**src/rtl/bvb_pkg.sv**
```systemverilog
// Shared constants and types for the broadcast-vector-buffer section scheduler.
package bvb_pkg;

  localparam int DEF_CHANNEL_NUM  = 4;
  localparam int DEF_COL_ID_SIZE  = 10;
  localparam int DEF_COUNTER_BITS = 3;
  localparam int DEF_SECTIONS     = 8;
  localparam int DEF_ADDR_BITS    = 7;
  localparam int RAM_LATENCY      = 1;
  localparam int LANE_SHIFT       = 3;

  typedef enum logic [1:0] {
    ST_IDLE,
    ST_SWEEP,
    ST_DRAIN,
    ST_DONE
  } state_e;

endpackage

```
**src/rtl/bvb_section_sched_picker.sv**
```systemverilog
// Round-robin section picker: first requesting section after ptr, wrapping modulo SECTIONS.
module rr_section_picker #(
  parameter int SECTIONS     = bvb_pkg::DEF_SECTIONS,
  parameter int COUNTER_BITS = bvb_pkg::DEF_COUNTER_BITS
) (
  input  logic [SECTIONS-1:0]     req_i,
  input  logic [COUNTER_BITS-1:0] ptr_i,
  output logic [COUNTER_BITS-1:0] sel_o,
  output logic                    any_o
);

  int idx;

  always_comb begin
    sel_o = '0;
    any_o = 1'b0;
    idx   = 0;
    // Search ptr+1 .. ptr so the most recently issued section has lowest priority.
    for (int i = 1; i <= SECTIONS; i++) begin
      idx = int'(ptr_i) + i;
      if (idx >= SECTIONS) idx = idx - SECTIONS;
      if (!any_o && req_i[idx]) begin
        any_o = 1'b1;
        sel_o = idx[COUNTER_BITS-1:0];
      end
    end
  end

endmodule

```
**src/rtl/bvb_section_sched.sv**
```systemverilog
// Vector-RAM section scheduler: issues one demanded section per cycle and grants matching channels.
module bvb_section_sched
  import bvb_pkg::*;
#(
  parameter int CHANNEL_NUM  = DEF_CHANNEL_NUM,
  parameter int COL_ID_SIZE  = DEF_COL_ID_SIZE,
  parameter int COUNTER_BITS = DEF_COUNTER_BITS,
  parameter int SECTIONS     = DEF_SECTIONS,
  parameter int ADDR_BITS    = DEF_ADDR_BITS
) (
  input  logic                               clk_i,
  input  logic                               rst_ni,
  input  logic                               start_i,
  input  logic [ADDR_BITS-1:0]               image_base_i,
  input  logic [CHANNEL_NUM*COL_ID_SIZE-1:0] id_i,
  input  logic [CHANNEL_NUM-1:0]             id_last_i,
  input  logic [CHANNEL_NUM-1:0]             id_empty_i,
  output logic [CHANNEL_NUM-1:0]             id_read_o,
  input  logic [CHANNEL_NUM-1:0]             val_full_i,
  output logic [CHANNEL_NUM-1:0]             val_wr_en_o,
  output logic [CHANNEL_NUM*COL_ID_SIZE-1:0] lane_off_o,
  output logic [ADDR_BITS-1:0]               ram_addr_o,
  output logic                               ram_rd_en_o,
  output logic                               busy_o,
  output logic                               image_done_o,
  output logic                               sec_err_o
);

  typedef logic [CHANNEL_NUM-1:0][COL_ID_SIZE-1:0] id_vec_t;

  localparam logic [COUNTER_BITS:0] SEC_LIM = (COUNTER_BITS + 1)'(SECTIONS);

  state_e                  state_q, state_d;
  logic                    sweep;
  logic [ADDR_BITS-1:0]    base_q;
  logic [COUNTER_BITS-1:0] ptr_q, sel;
  logic                    any;
  logic [CHANNEL_NUM-1:0]  fin_q, val_wr_en_q, eligible, grant, bad;
  logic [SECTIONS-1:0]     req;
  logic [COUNTER_BITS-1:0] head_sec [CHANNEL_NUM];
  logic                    live, in_range;
  logic                    sec_err_q;
  id_vec_t                 id_v, lane_off_q;

  assign id_v = id_i;

  // NOTE: every always_comb output gets a default first so no path leaves it unassigned (no latch).
  always_comb begin
    req      = '0;
    eligible = '0;
    bad      = '0;
    live     = 1'b0;
    in_range = 1'b0;
    for (int c = 0; c < CHANNEL_NUM; c++) begin
      head_sec[c] = id_v[c][COL_ID_SIZE-1 -: COUNTER_BITS];
      in_range    = {1'b0, head_sec[c]} < SEC_LIM;
      live        = sweep && !id_empty_i[c] && !fin_q[c];
      // pend (last cycle's val_wr_en) keeps a channel out until its val_full reflects that write.
      eligible[c] = live && in_range && !val_full_i[c] && !val_wr_en_q[c];
      bad[c]      = live && !in_range;
      if (eligible[c]) req[head_sec[c]] = 1'b1;
    end
  end

  rr_section_picker #(
    .SECTIONS     (SECTIONS),
    .COUNTER_BITS (COUNTER_BITS)
  ) u_picker (
    .req_i (req),
    .ptr_i (ptr_q),
    .sel_o (sel),
    .any_o (any)
  );

  always_comb begin
    grant = '0;
    for (int c = 0; c < CHANNEL_NUM; c++) begin
      grant[c] = eligible[c] && (head_sec[c] == sel);
    end
  end

  assign id_read_o   = grant;
  assign ram_rd_en_o = any;
  assign ram_addr_o  = any ? base_q + ADDR_BITS'(sel) : '0;
  assign val_wr_en_o = val_wr_en_q;
  assign lane_off_o  = lane_off_q;
  assign sec_err_o   = sec_err_q;

  // NOTE: sequential state uses non-blocking assignments so every register samples pre-edge values.
  always_ff @(posedge clk_i or negedge rst_ni) begin
    if (!rst_ni) state_q <= ST_IDLE;
    else         state_q <= state_d;
  end

  always_comb begin
    state_d = state_q;
    unique case (state_q)
      ST_IDLE:  if (start_i) state_d = ST_SWEEP;
      ST_SWEEP: if (&fin_q)  state_d = ST_DRAIN;
      ST_DRAIN: state_d = ST_DONE;
      ST_DONE:  state_d = ST_IDLE;
      default:  state_d = ST_IDLE;
    endcase
  end

  always_comb begin
    sweep        = (state_q == ST_SWEEP);
    busy_o       = (state_q != ST_IDLE);
    image_done_o = (state_q == ST_DONE);
  end

  // Grant results land one cycle later to line up with the RAM_LATENCY-cycle read data.
  always_ff @(posedge clk_i or negedge rst_ni) begin
    if (!rst_ni) begin
      base_q      <= '0;
      ptr_q       <= COUNTER_BITS'(SECTIONS - 1);
      fin_q       <= '0;
      val_wr_en_q <= '0;
      lane_off_q  <= '0;
      sec_err_q   <= 1'b0;
    end else begin
      val_wr_en_q <= grant;
      for (int c = 0; c < CHANNEL_NUM; c++) begin
        if (grant[c]) lane_off_q[c] <= id_v[c] << LANE_SHIFT;
      end
      if (any) ptr_q <= sel;
      if (state_q == ST_IDLE && start_i) begin
        base_q <= image_base_i;
        fin_q  <= '0;
      end else begin
        fin_q <= fin_q | (grant & id_last_i);
      end
      if (|bad) sec_err_q <= 1'b1;
    end
  end

endmodule

```
**config.mk**
```make
export PLATFORM = asap7
export DESIGN_NAME = bvb_section_sched
export DESIGN_NICKNAME = d
export VERILOG_FILES = /design/src/rtl/bvb_pkg.sv /design/src/rtl/bvb_section_sched_picker.sv /design/src/rtl/bvb_section_sched.sv
export SDC_FILE = /design/constraint.sdc
export NUM_CORES = 1
export LEC_CHECK = 0
export BUFFER_PORTS_ARGS = -buffer_cell BUFx2_ASAP7_75t_R
export CORE_UTILIZATION = 30
export CORNER = TC
export CTS_CLUSTER_DIAMETER = 25
export DETAILED_ROUTE_END_ITERATION = 8
export MAX_ROUTING_LAYER = M5
export PLACE_DENSITY = 0.6
export SLEW_MARGIN = 15
export SYNTH_ARGS = -nofsm -noshare
export SYNTH_HDL_FRONTEND = slang
export SYNTH_SLANG_ARGS = --single-unit
```
**constraint.sdc**
```tcl
# times in ps, capacitances in fF
create_clock -name clk_i -period 1430 [get_ports clk_i]
set_input_delay 286 -clock clk_i [delete_from_list [all_inputs] [get_ports clk_i]]
set_output_delay 286 -clock clk_i [all_outputs]
set_load 10 [all_outputs]
```
==> results_dict.tcl <==
set metrics [dict create \
    gr-total-overflow 0 \
    stdcell_count 764 \
    worstSetupPathType "input pin to output port" \
    grt_first_pass_wirelength_um 2500 \
    crit_required_ps 1144 \
    dp_cells 756 \
    rr_startpoint "state_q[0]" \
    synth_top_area_share_pct 28.85 \
    synth_seq_area_share_pct 28.85 \
    synthAdderAreaFrac_pct 0 \
    synth_flop_cell "DFFASRHQNx1" \
    min-delay-start "lane_off_o[37]" \
    postRouteAntennaNets 0 \
    startpoint "id_empty_i[2]" \
    synth-xor-area-share_pct 5.941 \
    synth-compound-area-share_pct 17.64 \
    cts-root-buf "BUFx4" \
    holdBufCountCts 0 \
    num-nets-final 719 \
    path_cells "BUFx2, OR2x2, OR5x1, OA33x2, AND4x1, OR4x2, OA21x2, AND2x4, OA211x2, OA33x2, OR3x1, XNOR2x1, NAND3x2, INVx1, BUFx2" \
    worst-path-buf-inv 3 \
    cts_tree "done" \
    fin_util_pct 36.12 \
    drc 0 \
    syn_inst 515 \
    finClkSkew_ps 3.736 \
    via_per_inst 7.203 \
    grt_pass1_vias 5067 \
    finalHoldViolCount 0 \
    ff_latch_area_um2 18.20 \
    m2_length_um 655 \
    cp_data_arrival_time_ps 899 \
    hp-class "flip-flop to flip-flop" \
    clock-sinks 48 \
    fillCellCount 1070 \
    worst_slew_pin_slew_ps 158.5 \
    cts_resized 0 \
    fin_tns_setup_ps 0 \
    gp_congestion 0.6423 \
    dr.pass1.iters 4 \
    hpwl_um 1304 \
    period_minus_slack_ps 1185 \
    cts_setup_buffers 0 \
    grt_max_degree 49 \
    cts_buffers 5 \
    die_h_um 16.50 \
    slew_headroom_pct 50.47 \
    clk_path_buf_depth 2 \
    m3WireLength_um 727 \
    drv_cap 0 \
    worst_path_max_delay_cell "OR3x1" \
    drt-wirelength-per-cell_um 2.147 \
    routed_wl_um 1640 \
    die_w_um 16.50 \
    yosysTopAreaCell "DFFASRHQNx1" \
    grt_use_total_pct 9.326 \
    synth-simple-area-share_pct 37.70 \
    io-pin-count 121 \
    synth_cell_types 46 \
    setup_viol 0 \
    syn_area_um2 63.07 \
    crit_family "simple AND/OR/NAND/NOR gates" \
    area_growth_pct 18.61 \
    ys.warnings.count 1 \
    postSynth.asyncResetShare_pct 100.0 \
    crit_fanout 9 \
    fin_crit_sh_pct 82.89 \
    max_freq_mhz 843.7 \
    synth_seq_cells 48 \
    synth_comb_area_leader "simple AND/OR/NAND/NOR gates" \
    antenna_cells 0 \
    num_vias 5503 \
    syn_area_per_cell_um2 0.1225 \
    slew_violations 0 \
    synth.area.top_cells "DFFASRHQNx1 29%, AND4x1 9.2%, INVx1 5.3%" \
    dieArea_um2 272.2 \
    initialDrtViolationCount 181 \
    cp-start-kind "input pin" \
    grt_setup_unrepaired "no" \
    rows 53 \
    status "completed" \
    cpPeakStageDelay_ps 68 \
    core_um2 207.1 \
    port_buffers 107 \
    htree_levels 2 \
    multi_input_area_um2 38.65 \
    start_util_pct 30.46 \
    clk_pin_slew_worst_paths_ps 30 \
    wl_m4_um 176 \
    drive_gt1_share_pct 38.75 \
    crit_path_end_kind "output port" \
    clk_latency_ps 59 \
]
-- flip-flops by register name (all words and copies together) (netlist names) --
name and cells:
fin_q 4, state_q 2, base_q 7, ptr_q 3, val_wr_en_o 4, lane_off_o 28
-- worst reg2reg max path: cells and delay by family, from the launching register on --
kind | cells | stage delay (ps)
xor+xnor | 1 | 62
flops | 1 | 112
buf+inv | 1 | 65
compound gates | 4 | 148
simple gates | 7 | 317
-- cells in the final DEF, fill, tap and decap left out, drive strengths merged, types with 14 or more instances in the layout --
cell / count
DFFASRHQN: 48
OR5: 14
NAND2: 24
OR4: 32
AND4: 67
OR2: 16
TIEHI: 48
OA21: 15
XNOR2: 22
INV: 80
AO21: 37
AND2: 33
BUF: 114
-- logic make-up (layout without fill, tap and decap cells) --
kind of cell	count (synthesis)	after routing
buf+inv	110	194
compound gates	98	98
simple gates	234	234
flops	48	48
other cells	2	61
xor+xnor	23	23
-- final cells by class --
| type | count | area share, % |
|---|---|---|
| clock buffers | 6 | 0.9550 |
| well taps | 106 | 4.132 |
| inverters | 78 | 4.599 |
| repair buffers | 108 | 10.54 |
| flip-flops and latches | 48 | 24.32 |
| multi-input cells | 355 | 51.67 |
| tie cells | 61 | 3.567 |
| clock inverters | 2 | 0.2144 |
-- stage by stage --
step / setup WS [ps] / instance area, um2 / hold slack (ps)
detailed placement: 250.8 / 73.94 / 58.71
CTS: 249.1 / 74.81 / 57.40
finish: 244.7 / 74.81 / 56.64
global route: 226.7 / 74.81 / 58.98
global placement: 252.7 / 73.94 / 57.95
floorplan: 335.5 / 65.65 / 56.14
-- metal layers --
| layer | part of all wire [%] | vias to the layer above | GRT usage (%) |
|---|---|---|---|
| M1 | - | 2094 | - |
| M2 | 40 | 2962 | 17.30 |
| M3 | 44 | 379 | 13.07 |
| M4 | 11 | 68 | 2.829 |
| M5 | 5.0 | 0 | 2.082 |
| M6 | 0 | 0 | - |
| M7 | 0 | - | - |
-- synthesized netlist by cell type (2+ instances only) --
library cell,n
INVx1,76
AND4x1,57
DFFASRHQNx1,48
AND2x2,31
OR4x1,31
NAND2x1,24
BUFx2,23
AO21x1,19
AO21x2,18
XNOR2x2,18
OR2x2,16
OA21x2,15
OR5x1,14
OR3x1,13
AOI21x1,11
NOR2x1,11
AND3x1,10
AND4x2,10
AND5x1,9
OA211x2,8
OA33x2,8
OAI21x1,6
NAND3x2,4
XNOR2x1,4
BUFx3,3
AO32x1,2
AO33x2,2
AOI22x1,2
BUFx4f,2
BUFx5,2
BUFx6f,2
INVx2,2
-- worst paths after layout --
kind                             endpoint  slack, ps  cells past startpoint
max                          id_read_o[0]        245                     15
min                        lane_off_o[37]         57                      1
min reg2reg                lane_off_o[37]         57                      1
max in group asynchronous        ptr_q[2]       1089                      2
min in group asynchronous   lane_off_o[4]        259                      2
max reg2reg                 lane_off_o[4]        711                     13
Power is left out: the tool's default activity adds up to more than one toggle a clock period on the data nets, which glitch-free logic cannot reach.
